`src/rtl/io_entry_queue_pkg.sv`:
```
// io_entry_queue_pkg -- shared types and constants for the CPU input-entry queue.
// Holds the button filter state encoding, the switch bank width and the
// default values of the top-level parameters.
package io_entry_queue_pkg;

    localparam int SW_WIDTH           = 18;
    localparam int DEF_DATA_WIDTH     = 32;
    localparam int DEF_DEPTH          = 4;
    localparam int DEF_DEB_CYCLES     = 16;

    // Debounce filter states: a level change is accepted only after a run of
    // consecutive stable synchronized samples.
    typedef enum logic [1:0] {
        IDLE        = 2'd0,
        PRESS_DEB   = 2'd1,
        HELD        = 2'd2,
        RELEASE_DEB = 2'd3
    } filt_state_e;

endpackage

```
`src/rtl/io_entry_queue_if.sv`:
```
// io_entry_queue_if -- CPU-side read port of the input-entry queue.
// master = CPU (issues rd_req, observes data and status),
// slave  = queue (answers with head data, stall request and status).
interface io_entry_queue_if
    import io_entry_queue_pkg::*;
#(
    parameter int DATA_WIDTH = DEF_DATA_WIDTH,
    parameter int DEPTH      = DEF_DEPTH
);
    logic                     rd_req;
    logic [DATA_WIDTH-1:0]    rd_data;
    logic                     wait_flag;
    logic [$clog2(DEPTH):0]   count;
    logic                     full;
    logic                     overflow;

    modport master (
        output rd_req,
        input  rd_data, wait_flag, count, full, overflow
    );

    modport slave (
        input  rd_req,
        output rd_data, wait_flag, count, full, overflow
    );
endinterface

```
`src/rtl/io_btn_filter.sv`:
```
// io_btn_filter -- synchronizes and debounces the raw insert button and emits
// a single-cycle push pulse on each accepted press. Holding the button never
// produces a second pulse; a release must itself be debounced before the
// next press can be accepted.
module io_btn_filter
    import io_entry_queue_pkg::*;
#(
    parameter int DEB_CYCLES = DEF_DEB_CYCLES
) (
    input  logic clock,
    input  logic resetn,
    input  logic button,
    output logic push
);

    localparam int            CW       = $clog2(DEB_CYCLES);
    localparam logic [CW-1:0] CNT_LAST = CW'(DEB_CYCLES - 1);

    logic        sync1_q, sync2_q;
    filt_state_e state_q, state_d;
    logic [CW-1:0] cnt_q, cnt_d;

    // Two-flop synchronizer for the asynchronous button input.
    // NOTE: sequential state uses non-blocking assignments so every flop
    // samples the pre-edge value of its source, which is what makes the
    // two stages a shift chain rather than a single wire.
    always_ff @(posedge clock) begin
        if (!resetn) begin
            sync1_q <= 1'b0;
            sync2_q <= 1'b0;
        end else begin
            sync1_q <= button;
            sync2_q <= sync1_q;
        end
    end

    // Filter state and run-length counter registers.
    always_ff @(posedge clock) begin
        if (!resetn) begin
            state_q <= IDLE;
            cnt_q   <= '0;
        end else begin
            state_q <= state_d;
            cnt_q   <= cnt_d;
        end
    end

    // Next-state logic: the sample that leaves a stable state counts as the
    // first of the DEB_CYCLES run, so the push fires on the DEB_CYCLES-th
    // consecutive 1 sample.
    always_comb begin
        // NOTE: every output of this block gets a default first, so no path
        // leaves a value unassigned and no latch is inferred.
        state_d = state_q;
        cnt_d   = cnt_q;
        push    = 1'b0;
        case (state_q)
            IDLE: begin
                if (sync2_q) begin
                    state_d = PRESS_DEB;
                    cnt_d   = CW'(1);
                end
            end
            PRESS_DEB: begin
                if (!sync2_q) begin
                    state_d = IDLE;
                    cnt_d   = '0;
                end else if (cnt_q == CNT_LAST) begin
                    state_d = HELD;
                    cnt_d   = '0;
                    push    = 1'b1;
                end else begin
                    cnt_d   = cnt_q + CW'(1);
                end
            end
            HELD: begin
                if (!sync2_q) begin
                    state_d = RELEASE_DEB;
                    cnt_d   = CW'(1);
                end
            end
            RELEASE_DEB: begin
                if (sync2_q) begin
                    state_d = HELD;
                    cnt_d   = '0;
                end else if (cnt_q == CNT_LAST) begin
                    state_d = IDLE;
                    cnt_d   = '0;
                end else begin
                    cnt_d   = cnt_q + CW'(1);
                end
            end
            default: begin
                state_d = IDLE;
                cnt_d   = '0;
            end
        endcase
    end

endmodule

```
`src/rtl/io_entry_queue.sv`:
```
// io_entry_queue -- FIFO of switch-bank words inserted by a debounced button
// and consumed by the CPU input-read instruction. An empty queue stalls the
// CPU through wait_flag; there is no bypass from push to read.
// Optional build macro IO_QUEUE_SIGN_EXT_EN: sign-extend switches[17] into
// the upper bits of each entry instead of zero-extending.
module io_entry_queue
    import io_entry_queue_pkg::*;
#(
    parameter int DATA_WIDTH = DEF_DATA_WIDTH,
    parameter int DEPTH      = DEF_DEPTH,
    parameter int DEB_CYCLES = DEF_DEB_CYCLES
) (
    input  logic                clock,
    input  logic                resetn,
    input  logic [SW_WIDTH-1:0] switches,
    input  logic                button,
    io_entry_queue_if.slave     cpu
);

    localparam int PW   = $clog2(DEPTH);
    localparam int CNTW = PW + 1;

    logic                  push;
    logic [DATA_WIDTH-1:0] push_word;
    logic [DATA_WIDTH-1:0] mem_q [DEPTH];
    logic [PW-1:0]         wr_ptr_q, wr_ptr_d;
    logic [PW-1:0]         rd_ptr_q, rd_ptr_d;
    logic [CNTW-1:0]       count_q, count_d;
    logic                  overflow_q, overflow_d;
    logic                  empty, is_full, do_pop, do_push;

    io_btn_filter #(
        .DEB_CYCLES (DEB_CYCLES)
    ) u_btn_filter (
        .clock  (clock),
        .resetn (resetn),
        .button (button),
        .push   (push)
    );

    // Entry word formed from the switch bank sampled in the push cycle.
    always_comb begin
        push_word                = '0;
        push_word[SW_WIDTH-1:0]  = switches;
`ifdef IO_QUEUE_SIGN_EXT_EN
        for (int i = SW_WIDTH; i < DATA_WIDTH; i++) begin
            push_word[i] = switches[SW_WIDTH-1];
        end
`endif
    end

    // Pointer, occupancy and overflow next-state. A push while full is only
    // dropped when no pop frees a slot in the same cycle.
    always_comb begin
        empty      = (count_q == '0);
        is_full    = (count_q == CNTW'(DEPTH));
        do_pop     = cpu.rd_req && !empty;
        do_push    = push && (!is_full || do_pop);
        overflow_d = overflow_q | (push && is_full && !do_pop);
        wr_ptr_d   = do_push ? wr_ptr_q + PW'(1) : wr_ptr_q;
        rd_ptr_d   = do_pop  ? rd_ptr_q + PW'(1) : rd_ptr_q;
        count_d    = count_q;
        case ({do_push, do_pop})
            2'b10:   count_d = count_q + CNTW'(1);
            2'b01:   count_d = count_q - CNTW'(1);
            default: count_d = count_q;
        endcase
    end

    // Queue storage and control registers; reset wins over push and pop.
    always_ff @(posedge clock) begin
        if (!resetn) begin
            // NOTE: the storage array is cleared on reset as well, so a stale
            // entry can never reappear; this costs a reset path per bit.
            for (int i = 0; i < DEPTH; i++) begin
                mem_q[i] <= '0;
            end
            wr_ptr_q   <= '0;
            rd_ptr_q   <= '0;
            count_q    <= '0;
            overflow_q <= 1'b0;
        end else begin
            if (do_push) begin
                mem_q[wr_ptr_q] <= push_word;
            end
            wr_ptr_q   <= wr_ptr_d;
            rd_ptr_q   <= rd_ptr_d;
            count_q    <= count_d;
            overflow_q <= overflow_d;
        end
    end

    assign cpu.rd_data   = empty ? '0 : mem_q[rd_ptr_q];
    assign cpu.wait_flag = cpu.rd_req & empty;
    assign cpu.count     = count_q;
    assign cpu.full      = is_full;
    assign cpu.overflow  = overflow_q;

endmodule

```
`src/flat_wrapper.sv`:
```
// flat-port wrapper written by rule: the top's interface ports become plain ports
module io_entry_queue_flat import io_entry_queue_pkg::*;
#(
    parameter int DATA_WIDTH = DEF_DATA_WIDTH,
    parameter int DEPTH      = DEF_DEPTH,
    parameter int DEB_CYCLES = DEF_DEB_CYCLES
)
  (clock, resetn, switches, button, cpu_rd_req, cpu_rd_data, cpu_wait_flag, cpu_count, cpu_full, cpu_overflow);
  io_entry_queue_if #(.DATA_WIDTH(DATA_WIDTH), .DEPTH(DEPTH)) cpu_i ();
  input  logic clock;
  input  logic resetn;
  input  logic [SW_WIDTH-1:0] switches;
  input  logic button;
  input wire logic [$bits(cpu_i.rd_req)-1:0] cpu_rd_req;
  output wire logic [$bits(cpu_i.rd_data)-1:0] cpu_rd_data;
  output wire logic [$bits(cpu_i.wait_flag)-1:0] cpu_wait_flag;
  output wire logic [$bits(cpu_i.count)-1:0] cpu_count;
  output wire logic [$bits(cpu_i.full)-1:0] cpu_full;
  output wire logic [$bits(cpu_i.overflow)-1:0] cpu_overflow;
  assign cpu_i.rd_req = cpu_rd_req;
  assign cpu_rd_data = cpu_i.rd_data;
  assign cpu_wait_flag = cpu_i.wait_flag;
  assign cpu_count = cpu_i.count;
  assign cpu_full = cpu_i.full;
  assign cpu_overflow = cpu_i.overflow;
  io_entry_queue #(.DATA_WIDTH(DATA_WIDTH), .DEPTH(DEPTH), .DEB_CYCLES(DEB_CYCLES)) u_core (.clock(clock), .resetn(resetn), .switches(switches), .button(button), .cpu(cpu_i));
endmodule
```
`config.mk`:
```
export PLATFORM = asap7
export DESIGN_NAME = io_entry_queue_flat
export DESIGN_NICKNAME = d
export VERILOG_FILES = /design/src/rtl/io_entry_queue_pkg.sv /design/src/rtl/io_entry_queue_if.sv /design/src/rtl/io_btn_filter.sv /design/src/rtl/io_entry_queue.sv /design/src/flat_wrapper.sv
export SDC_FILE = /design/constraint.sdc
export NUM_CORES = 1
export LEC_CHECK = 0
export BUFFER_PORTS_ARGS = -buffer_cell BUFx2_ASAP7_75t_R
export CAP_MARGIN = 20
export CORE_ASPECT_RATIO = 0.6
export CORE_MARGIN = 1
export CORE_UTILIZATION = 33
export CORNER = TC
export DETAILED_ROUTE_END_ITERATION = 10
export PLACE_DENSITY = 0.53
export SKIP_CTS_REPAIR_TIMING = 1
export SLEW_MARGIN = 20
export SYNTH_ARGS = -nofsm -noshare
export SYNTH_HDL_FRONTEND = slang
export SYNTH_SLANG_ARGS = --single-unit
```
`constraint.sdc`:
```
# times in ps, capacitances in fF
create_clock -name clock -period 631 [get_ports clock]
set_input_delay 157.75 -clock clock [delete_from_list [all_inputs] [get_ports clock]]
set_output_delay 157.75 -clock clock [all_outputs]
set_load 10 [all_outputs]
```
* After elaboration in Yosys (flattened, before gate mapping) *
Memory sizes are Yosys's and may differ from the RTL's. A register that Yosys moved wholly into a read port is not among the register bits.
Index checks and enable logic that the tools add are counted.
Widths: inputs -> output; s select.

storage, ports and cells
  register bits = 16
  bits in latches = 0
  RAM bits = 72
  memory bits (read-only) = 0
  output and inout port bits = 38
  logic and storage cells = 68
  memories = 1

cells by class
  add/sub/neg operators = 5
  $mul = 0
  div/mod/pow operators = 0
  order comparisons = 0
  equal/unequal tests = 11
  shifts and indexed selects = 0
  multiplexer cells = 27
  bitwise gates (word level) = 2
  reductions and logical operators = 14

memory list
  memory        depth  width  rd ports  clocked after memory_dff  write ports  RTL line              text
  u_core.mem_q  4      18     1         1                         4            io_entry_queue.sv:25  logic [DATA_WIDTH-1:0] mem_q [DEPTH];

operators with widths
  cell                 number
  $mux 32              1
  $mux 4               5
  $mux 18              1
  $mux 2               9
  $reduce_or 18->1     1
  $pmux 4 s4           1
  $mux 1               8
  $pmux 2 s4           1
  $eq 2x2->1 const B   3
  $ne 3x3->1 const B   2
  $pmux 3 s2           1
  $add 2x1->2 const B  2
  $add 4x1->4 const B  1
  $eq 2x1->1 const B   2
  $eq 4x4->1 const B   1
  $logic_and 1x1->1    4
  $ne 2x2->1 const B   2
  $reduce_and 4->1     1
  $add 3x1->3 const B  1
  $eq 3x3->1 const B   1
  $logic_not 1->1      3
  $logic_not 3->1      1
  $sub 3x1->3 const B  1
  $logic_not 2->1      1
  other kinds (5)      5

* Logic depth before layout (Yosys ltp) *
Gate-level depths: netlist of the first run.

  depth after elaboration = 10
  depth in mapped cells = 8
  gate-level depth less buffers = 5

* By module *
A second synthesis of the first run with hierarchy kept.

unflattened totals
  cells, all modules = 558
  area total of the unflattened synthesis = 67.987 um^2

by module, submodules not included
  module          instances  cells an instance  area an instance (um^2)  seq. area each (um^2)
  io_entry_queue  1          518                62.650                   23.911
  io_btn_filter   1          40                 5.336                    2.333

* Worst setup path before layout of the first run *
No wires, ideal clock.

  kind = in2out
  from = input port cpu_rd_req
  to = output port cpu_wait_flag
  data arrival time = 248.4 ps
  path slack = 224.8 ps
  cell stages on the path = 3
  cell sequence = BUFx2 -> INVx1 -> NOR2x1

on the way
  cells in the longest elaborated chain, start to end = 1

RTL lines
  item                RTL line              text
  start: declaration  flat_wrapper.sv:14    input wire logic [$bits(cpu_i.rd_req)-1:0] cpu_rd_req;
  $and 1x1->1         io_entry_queue.sv:94  assign cpu.wait_flag = cpu.rd_req & empty;
  end: declaration    flat_wrapper.sv:16    output wire logic [$bits(cpu_i.wait_flag)-1:0] cpu_wait_flag;

Every way passes these cells.

==> metrics.md, run 1 <==
| Metric | Value |
|---|---|
| Total GRT Usage | under 10% |
| Vias/cell | roughly 7.0 |
| Slew @ Worst Pin | 224.7 ps |
| Final ANT Viol Nets | 0 |
| Critical Path RT | 473 ps |
| Final worst path period share | 88.63% |
| Reg2Reg Depth | 5 |
| Outcome | completed |
| Reg2reg end | u_core.mem_q[2][13]$_SDFFCE_PN0P_ |
| Synth Register Bits | 90 |
| Register-to-Register Setup Slack | roughly 250 ps |
| CTS H-Tree Depth | 3 |
| Post-layout nets | 577 |
| Max-Cap Viols | 0 |
| Cell family with most CP delay | buffers and inverters |
| Initial core utilization | 33.37% |
| Share of post-route cells with drive strength above 1 | between 20% and 30% |
| Clock transition at path regs | around 30 ps |
| Top Ports | 60 |
| Row cnt | 40 |
| Total power | 0.2972 mW |
| Unrepaired setup endpoints after global routing | false |
| DR DRC count | 0 |
| Dominant cell type by area after synthesis | DFFHQNx1 |
| Initial DRC Count | approximately 180 |
| Min-Delay Path Class | reg -> reg |
| Setup_tns | 0 ps |
| Mapped Cells | 540 |
| P per Cell Area | 4348 nW/um2 |
| Grt total ovfl | 0 |
| Mapped Area | 65.19 um2 |
| Drt total wl | 1371 um |
| Crit path launch type | flip-flop |
| Synth area leaders | DFFHQNx1, AND3x1, OA211x2 |
| Root Buffer | BUFx4 |
| Largest net degree at the start of global routing | 73 |
| Die Area | 259.6 um2 |
| Crit path arrival time | roughly 400 ps |
| Worst-path cell chain | INVx1, OA211x2, OA21x2, BUFx2 |
| Setup CP Type | reg -> out |
| Worst Slack Setup Final | roughly 70 ps |
| Core area | 195.4 um2 |
| CP Buf/Inv Count | 2 |
| Seq/Total Area, Yosys | 40.26% |
| Xor/xnor share of the synthesized area | 0.7381% |
| R2r startpoint | u_core.u_btn_filter.state_q[0]$_SDFFE_PN0P_ |
| Minimum clock period after layout | 559.3 ps |
| Most common cell after layout, fill and taps aside | DFFHQNx1 |
| Fillers | 928 |
| Hold depth | 1 |
| Layout Skew | 4.840 ps |
| Die Y-Extent | 12.89 um |
| Final Max Tran Viols | 0 |
| Die Span X | 20.14 um |
| Area growth syn-to-layout | 4.876% |
| Top cell type's share of synthesized area | between 40% and 50% |
| Initial DRT Pass Iterations | 4 |
| CTS tree | done |
| Post-synthesis simple-gate area fraction | 22.19% |
| Hold Path Sink | u_core.u_btn_filter.sync2_q$_SDFF_PN0_ |
| Reg area | 26.26 um2 |
| Compound-Gate Fraction of Synth Area | roughly 23% |
| Final setup violation count | 0 |
| Hold Path Origin | u_core.u_btn_filter.sync1_q$_SDFF_PN0_ |
| Drt wl/cell | approximately 2.1 um |
| Critical-path top delay cell | DFFHQNx1 |
| Max Root-Sink Buffers | 2 |
| Type of destination of the critical path | output port |
| Util after Layout | 34.99% |
| Multi-input gate area | 29.99 um2 |
| First-pass GRT wire length | 2090 um |
| Final-report hold violation count | 0 |
| Clk sinks | 90 |
| Fmax | 1788 MHz |
| PortBufs | 45 |
| Largest family of logic cells by synthesized area | compound AO/OA/AOI/OAI gates |
| Via count | 4472 |
| Synth Warn # | 1 |
| N_diodes | 0 |
| Crit path max fanout | 19 |
| CTS Buf Count | 9 |
| Post-synth cell types | 34 |
| Vias in the first global route | 4015 |
| Leak | 68.61 nW |
| Adder-cell area share of the yosys netlist | 0% |
| Largest stage delay on the critical path | approximately 110 ps |
| Pre-CTS setup slack | 148.8 ps |
| Slew Limit Headroom | 29.80% |
| Worst skew pair latency | 67 ps |
| Syn_area_per_cell | between 0.1 and 0.15 um2 |
| Placer Congestion | 0.5413 |
| Peak supply drop | 1.386 mV |
| Most frequent cells in the layout | DFFHQNx1, INVx1, AND3x1 |
| DP HPWL | 852.4 um |
where the power goes:
| group | switching (mW) | internal [mW] | leakage, nW |
|---|---|---|---|
| sequential | 0.000511 | 0.168 | 19.7 |
| clock | 0.0618 | 0.0517 | 2.53 |
| combinational | 0.0125 | 0.00287 | 46.3 |
cells in the mapped netlist:
cell	instances
DFFHQNx1	90
INVx1	86
AND3x1	63
AO21x1	44
NAND2x1	42
BUFx2	39
OA211x2	39
AO21x2	30
NOR2x1	25
OA21x2	22
BUFx3	8
OR3x1	8
AOI21x1	5
OR5x1	5
BUFx6f	4
AND4x1	3
BUFx12f	3
OAI21x1	3
OR4x1	3
AND2x2	2
NOR3x1	2
XNOR2x2	2
AND4x2	1
AND5x1	1
AO31x2	1
AOI211x1	1
BUFx4f	1
BUFx5	1
NAND3x1	1
OR2x2	1
OR3x2	1
OR4x2	1
TIELOx1	1
XOR2x2	1
state kept, by name (all words and copies together) (netlist names), named ones only:
register                     cells
u_core.u_btn_filter.sync1_q      1
u_core.cpu.overflow              1
u_core.rd_ptr_q                  2
u_core.mem_q                    72
u_core.u_btn_filter.sync2_q      1
u_core.cpu.count                 3
u_core.u_btn_filter.state_q      2
u_core.wr_ptr_q                  2
u_core.u_btn_filter.cnt_q        4
metal layers:
layer	wire length [um]	share of wire, %	track usage [%]
M4	93	6.8	2.354
M6	0	0	0
M5	45	3.3	1.999
M7	0	0	0
M3	568	41	11.08
M2	663	48	16.29
metrics by stage:
stage / area [um2] / std cells / hold WS (ps)
2_1_floorplan: 65.76 / 553 / 48.43
3_3_place_gp: 66.41 / 624 / 49.40
3_5_place_dp: 66.41 / 624 / 49.78
4_1_cts: 68.37 / 640 / 49.35
5_1_grt: 68.37 / 640 / 50.51
6_report: 68.37 / 640 / 48.91
kinds of logic (layout without fill, tap and decap cells):
logic type / Yosys count / in the layout
AND/OR/NAND/NOR: 159 / 159
AO/OA/AOI/OAI: 145 / 145
buffers and inverters: 142 / 149
flip-flops: 90 / 90
XOR/XNOR: 3 / 3
other: 1 / 14
worst max path at each step:
stage | cells past startpoint | slack (ps) | end | startpoint
floorplan | 3 | 225 | cpu_wait_flag | cpu_rd_req
global placement | 4 | 153 | cpu_rd_data[17] | flip-flop
detailed placement | 4 | 149 | cpu_rd_data[15] | flip-flop
CTS | 4 | 70 | cpu_rd_data[15] | flip-flop
global route | 4 | 50 | cpu_rd_data[15] | flip-flop
finish | 4 | 72 | cpu_rd_data[15] | flip-flop
area by class of cell:
cell class | count | area share (%)
tie | 14 | 0.8957
tap | 80 | 3.412
sequential | 90 | 38.41
clock buffer | 11 | 2.282
multi-input combinational | 307 | 43.87
inverter | 86 | 5.502
clock inverter | 5 | 0.5758
timing repair buffer | 47 | 5.054
Note: power is estimated with default switching activity, not from simulation.
==> run 2: changes to the inputs <==
Settings changed: GPL_TIMING_DRIVEN set to 0.
==> run 2 against run 1 <==
Die area is the same. First-iteration DRC count shrank 42%. Cell area grew 7.9%. Critical path depth grew 1. Utilization grew 2.8 points. Largest power group unchanged. Wire length grew 11%.
==> metrics.md, run 2 (synthesized netlist as in run 1, its figures left out) <==
| Metric | Value |
|---|---|
| N_diodes | 0 |
| Unrepaired setup endpoints after global routing | false |
| Crit path max fanout | 10 |
| Largest net degree at the start of global routing | 16 |
| Leak | around 80 nW |
| Via count | ~4900 |
| Cell Count, Final, Fillers Out | between 600 and 700 |
| Setup CP Type | reg -> out |
| Die Y-Extent | 12.89 um |
| Placer Congestion | 0.5617 |
| Max Root-Sink Buffers | 2 |
| Cell total after placement | about 680 |
| Worst skew pair latency | 67 ps |
| Largest Register | u_core.mem_q |
| Vias in the first global route | about 4300 |
| CTS H-Tree Depth | 3 |
| Row cnt | 40 |
| Hold Path Sink | u_core.u_btn_filter.sync2_q$_SDFF_PN0_ |
| Setup_tns | 0 ps |
| Type of destination of the critical path | output port |
| CP Buf/Inv Count | 3 |
| Initial DRT Pass Iterations | 3 |
| Share of post-route cells with drive strength above 1 | a little over a third |
| Peak supply drop | approximately 1.3 mV |
| Part of the power in the clock network | around 42% |
| Slew Limit Headroom | 74.22% |
| Cell family with most CP delay | buffers and inverters |
| Root Buffer | BUFx4 |
| Minimum clock period after layout | a little over 500 ps |
| Multi-input gate area | 29.99 um2 |
| Sequential share of power | 51.8% |
| Worst Slack Setup Final | between 100 and 150 ps |
| Reg2reg end | u_core.mem_q[2][8]$_SDFFCE_PN0P_ |
| Slew @ Worst Pin | 82.49 ps |
| Max reg flops | around 70 |
| Max-Cap Viols | 0 |
| Fmax | just under 2000 MHz |
| Final worst path period share | 82.36% |
| Grt total ovfl | 0 |
| Util after Layout | 37.77% |
| Area growth syn-to-layout | 13.20% |
| Drt wl/cell | about 2.2 um |
| Total GRT Usage | 7.250% |
| Clock transition at path regs | 27 ps |
| Pre-CTS setup slack | roughly 190 ps |
| Fillers | 995 |
| Die Area | 259.6 um2 |
| Final setup violation count | 0 |
| P per Cell Area | 4392 nW/um2 |
| Min-Delay Path Class | reg -> reg |
| Combinational power share | under 10% |
| Reg2Reg Depth | 7 |
| Reg area | ~26 um2 |
| Final Max Tran Viols | 0 |
| Outcome | completed |
| PortBufs | 44 |
| Most frequent cells in the layout | DFFHQNx1, INVx1, BUFx2 |
| CTS tree | done |
| Worst Hold Margin | 48.67 ps |
| CTS Buf Count | 9 |
| Post-layout nets | 630 |
| Die Span X | just over 20 um |
| Critical Path RT | 473 ps |
| Hold Path Origin | u_core.u_btn_filter.sync1_q$_SDFF_PN0_ |
| DR DRC count | 0 |
| Critical-path top delay cell | DFFHQNx1 |
| Cell internal pwr | 0.2484 mW |
| Final-report hold violation count | 0 |
| Initial core utilization | ~33% |
| Crit path arrival time | 362 ps |
| Layout Skew | 5.006 ps |
| Most common cell after layout, fill and taps aside | DFFHQNx1 |
| Drt total wl | 1525 um |
| Register-to-Register Setup Slack | 270 ps |
| Crit path launch type | flip-flop |
| Hold depth | 1 |
| Initial DRC Count | 102 |
| Clk sinks | 90 |
| Largest stage delay on the critical path | 84 ps |
| DP HPWL | around 1100 um |
| Most frequent CP cell | BUFx2 |
| Top Ports | 60 |
| Switching power share of the total | 23.31% |
| First-pass GRT wire length | 2294 um |
| Worst-path cell chain | INVx1, BUFx2, OA211x2, OA21x2, BUFx2 |
| Final ANT Viol Nets | 0 |
| Switching power | 0.07553 mW |
| R2r startpoint | u_core.u_btn_filter.cnt_q[1]$_SDFFE_PN0P_ |
| Vias/cell | 7.058 |
| Core area | roughly 200 um2 |
## run 2: cell count changes in the layout (fill, tap and decap cells not counted), moves of 2 or more
cell | before | now
BUFx12f | 0 | 3
BUFx6f | 0 | 4
INVx3 | 4 | 2
BUFx3 | 2 | 8
BUFx2 | 45 | 83
BUFx24 | 1 | 3
## run 2: cell type report
| class | instances | share of cell area, % |
|---|---|---|
| tap | 80 | 3.161 |
| timing repair buffer | 44 | 4.347 |
| multi-input combinational | 307 | 40.64 |
| clock inverter | 3 | 0.3557 |
| sequential | 90 | 35.57 |
| inverter | 86 | 5.098 |
| clock buffer | 12 | 3.023 |
| tie | 14 | 0.8299 |
| buffer | 56 | 6.975 |
## run 2: power groups by stage
stage | clock, mW | sequential [mW] | combinational [mW]
final | 0.137 | 0.168 | 0.0190
after floorplan | 0 | 0.175 | 0.0135
after global routing | 0.144 | 0.168 | 0.0199
after global placement | 0 | 0.175 | 0.0189
after CTS | 0.139 | 0.168 | 0.0190
after detailed placement | 0 | 0.175 | 0.0189
## run 2: routing by layer
metal	wire [um]	GRT usage [%]	vias to the layer above
M1	-	-	1896
M2	742	19.34	2616
M3	607	12.16	330
M4	141	2.324	42
M5	34	1.789	0
M6	0	0	0
M7	0	0	-
## run 2: how the worst max path moves through the flow
stage | end | slack (ps) | depth (start not counted)
floorplan | cpu_wait_flag | 225 | 3
global placement | cpu_rd_data[8] | 192 | 5
detailed placement | cpu_rd_data[8] | 191 | 5
CTS | cpu_rd_data[8] | 114 | 5
global route | cpu_rd_data[8] | 98 | 5
finish | cpu_rd_data[8] | 111 | 5
## run 2: through the flow
step / cell area, um2 / power [mW]
2_1_floorplan: 65.76 / 0.1890
3_3_place_gp: 71.30 / 0.1944
3_5_place_dp: 71.30 / 0.1944
4_1_cts: 73.79 / 0.3261
5_1_grt: 73.79 / 0.3317
6_report: 73.79 / 0.3241
## run 2: worst register-to-register path, stage by stage (launching register included)
cell	delay (ps)
DFFHQNx1	75
OR5x1	69
OR3x2	54
NOR3x1	26
AND3x1	27
BUFx2	33
BUFx3	39
AO21x2	29
==> run 3: changes to the inputs <==
Settings changed: ABC_AREA set to 1.
Clock period 631 ps to 530 ps, I/O delays scaled along.
==> run 3 against run 2 <==
Setup slack worse by 67 ps. Sequential power is 26% higher. Count of clock-buffer cells in the layout decreased by 1. Flip-flop and latch count unchanged. Register-to-register slack got worse by 56 ps. Critical path depth up 2. Clock power shrank 5%. Worst hold slack improved by 0.35 ps. Synthesized cell count down 0.56%.
==> metrics.md, run 3 <==
| Metric | Value |
|---|---|
| Register-to-Register Setup Slack | 213 ps |
| Worst skew pair latency | 66 ps |
| Count leader, synth | AO21x1 |
| Crit path launch type | flip-flop |
| Max Root-Sink Buffers | 2 |
| Share of post-route cells with drive strength above 1 | approximately a quarter |
| Synth area leaders | DFFHQNx1, AO21x1, AND3x1 |
| Most common cell after layout, fill and taps aside | AO21x1 |
| Synth Warn # | 1 |
| Outcome | completed |
| Die Span X | 20.10 um |
| CTS H-Tree Depth | 3 |
| Largest Register | u_core.mem_q |
| Final ANT Viol Nets | 0 |
| Initial core utilization | 34.15% |
| Drt total wl | 1529 um |
| M4 routed WL | 152 um |
| Fmax | between 2000 and 2500 MHz |
| P per Cell Area | 7146 nW/um2 |
| Critical Path RT | 398 ps |
| Crit path arrival time | around 350 ps |
| Post-synth top flop | DFFHQNx1 |
| Root Buffer | BUFx4 |
| Clk sinks | 90 |
| PortBufs | 45 |
| Minimum clock period after layout | about 490 ps |
| First-pass GRT wire length | 2309 um |
| DR DRC count | 0 |
| Drt wl/cell | 2.226 um |
| Mapped Cells | 537 |
| Max layer used | M5 |
| Initial DRC Count | 134 |
| Peak supply drop | 1.556 mV |
| Slew @ Worst Pin | 109.5 ps |
| CTS Buf Count | 9 |
| Crit path max fanout | 10 |
| Type of destination of the critical path | output port |
| M3 Routed Length | 627 um |
| Post-layout nets | 628 |
| FFs w/ async S/R, synth | 0% |
| Synth Register Bits | 90 |
| Top Ports | 60 |
| Final setup violation count | 0 |
| Max-Cap Viols | 0 |
| Max reg flops | 72 |
| Post-synth cell types | 26 |
| Initial DRT Pass Iterations | 4 |
| Grt total ovfl | 0 |
| Vias in the first global route | 4225 |
| Die Area | 258.4 um2 |
| Total GRT Usage | roughly 7.3% |
| Area growth syn-to-layout | 12.23% |
| N_diodes | 0 |
| Vias/cell | 6.921 |
| Dominant cell type by area after synthesis | DFFHQNx1 |
| Row cnt | 39 |
| CTS tree | done |
| Final Max Tran Viols | 0 |
| Cell Count, Final, Fillers Out | just under 700 |
| Leak | roughly 71 nW |
| Core area | approximately 190 um2 |
| Setup_tns | 0 ps |
| DRT M2 WL | 709 um |
| Worst Hold Margin | just under 50 ps |
| Layout Skew | 4.505 ps |
| Final-report hold violation count | 0 |
| Syn_area_per_cell | 0.1208 um2 |
| Top cell type's share of synthesized area | 40.47% |
| Via count | ~4800 |
| Die Y-Extent | 12.86 um |
| Slew Limit Headroom | 65.79% |
| DP HPWL | 1142 um |
| Placer Congestion | approximately 0.56 |
| Largest net degree at the start of global routing | 15 |
| Unrepaired setup endpoints after global routing | false |
| Setup CP Type | reg -> out |
| Min-Delay Path Class | reg -> reg |
| Mapped Area | between 60 and 70 um2 |
| Commonest cells in the netlist | AO21x1, DFFHQNx1, INVx1 |
| Most frequent cells in the layout | AO21x1, DFFHQNx1, BUFx2 |
| Util after Layout | 38.32% |
| Seq/Total Area, Yosys | 40.47% |
| Final worst path period share | 91.65% |
| Cell total after placement | a little under 700 |
| Clock transition at path regs | 28 ps |
==> run 3: changes by cell type after synthesis, sizes merged, moves of 5 or more <==
| cell | change |
|---|---|
| AND2 | +22 |
| AO21 | +55 |
| OR5 | -5 |
| BUF | -12 |
| OA21 | -15 |
| AOI21 | +21 |
| OR3 | -7 |
| OAI21 | +21 |
| OA211 | -37 |
| NAND2 | -12 |
| INV | -8 |
| NOR2 | -12 |
==> run 3: path summary, 6_finish.rpt <==
kind / startpoint / end / cells past startpoint
worst max register to register: u_core.u_btn_filter.cnt_q[0]$_SDFFE_PN0P_ / u_core.mem_q[1][12]$_SDFFCE_PN0P_ / 8
worst min-delay path: u_core.u_btn_filter.sync1_q$_SDFF_PN0_ / u_core.u_btn_filter.sync2_q$_SDFF_PN0_ / 1
worst min register to register: u_core.u_btn_filter.sync1_q$_SDFF_PN0_ / u_core.u_btn_filter.sync2_q$_SDFF_PN0_ / 1
worst max-delay path: flip-flop / cpu_rd_data[4] / 7
==> run 3: final cells by class <==
type	count	area, um2
Sequential cell	90	26.24
Tap cell	78	2.274
Clock inverter	3	0.2479
Clock buffer	11	1.560
Buffer	44	3.587
Tie cell	14	0.6124
Multi-Input combinational cell	324	31.51
Inverter	78	3.470
Fill cell	924	117.1
Timing Repair Buffer	45	3.281
==> run 3: per-stage QoR <==
step           cell area, um2  total power, mW  setup WS (ps)
5_1_grt                 72.78           0.5339          26.78
2_1_floorplan           65.42           0.3653          114.1
4_1_cts                 72.78           0.5216          43.97
3_3_place_gp            70.98           0.3980          119.8
3_5_place_dp            70.98           0.3987          120.0
6_report                72.78           0.5201          44.23
==> run 3: per-layer routing <==
metal	global-route usage, %	vias up
M2	19.46	2545
M4	2.788	55
M6	0	0
M3	12.15	284
M5	1.567	0
M7	0	-
M1	-	1871
==> run 3: report_power, final <==
part           leakage [nW]  internal (mW)  switching [mW]
Sequential             19.7          0.207         0.00488
Combinational          48.9         0.0534           0.125
Clock                  2.38         0.0600          0.0700
Total                  71.0          0.320           0.200
==> run 3: cell families after synthesis <==
family	after synthesis	share of synthesized area [%]
AO/OA/AOI/OAI	190	28.26
flip-flops	90	40.47
XOR/XNOR	2	0.4946
AND/OR/NAND/NOR	132	19.83
buffers and inverters	122	10.88
other	1	0.06745
==> run 3: worst max-delay path, cell delays in order, from the launching register on <==
cell and delay [ps]:
DFFHQNx1 53, BUFx2 36, INVx1 38, BUFx2 44
AO21x1 30, AO21x1 26, AOI21x1 14, BUFx2 43
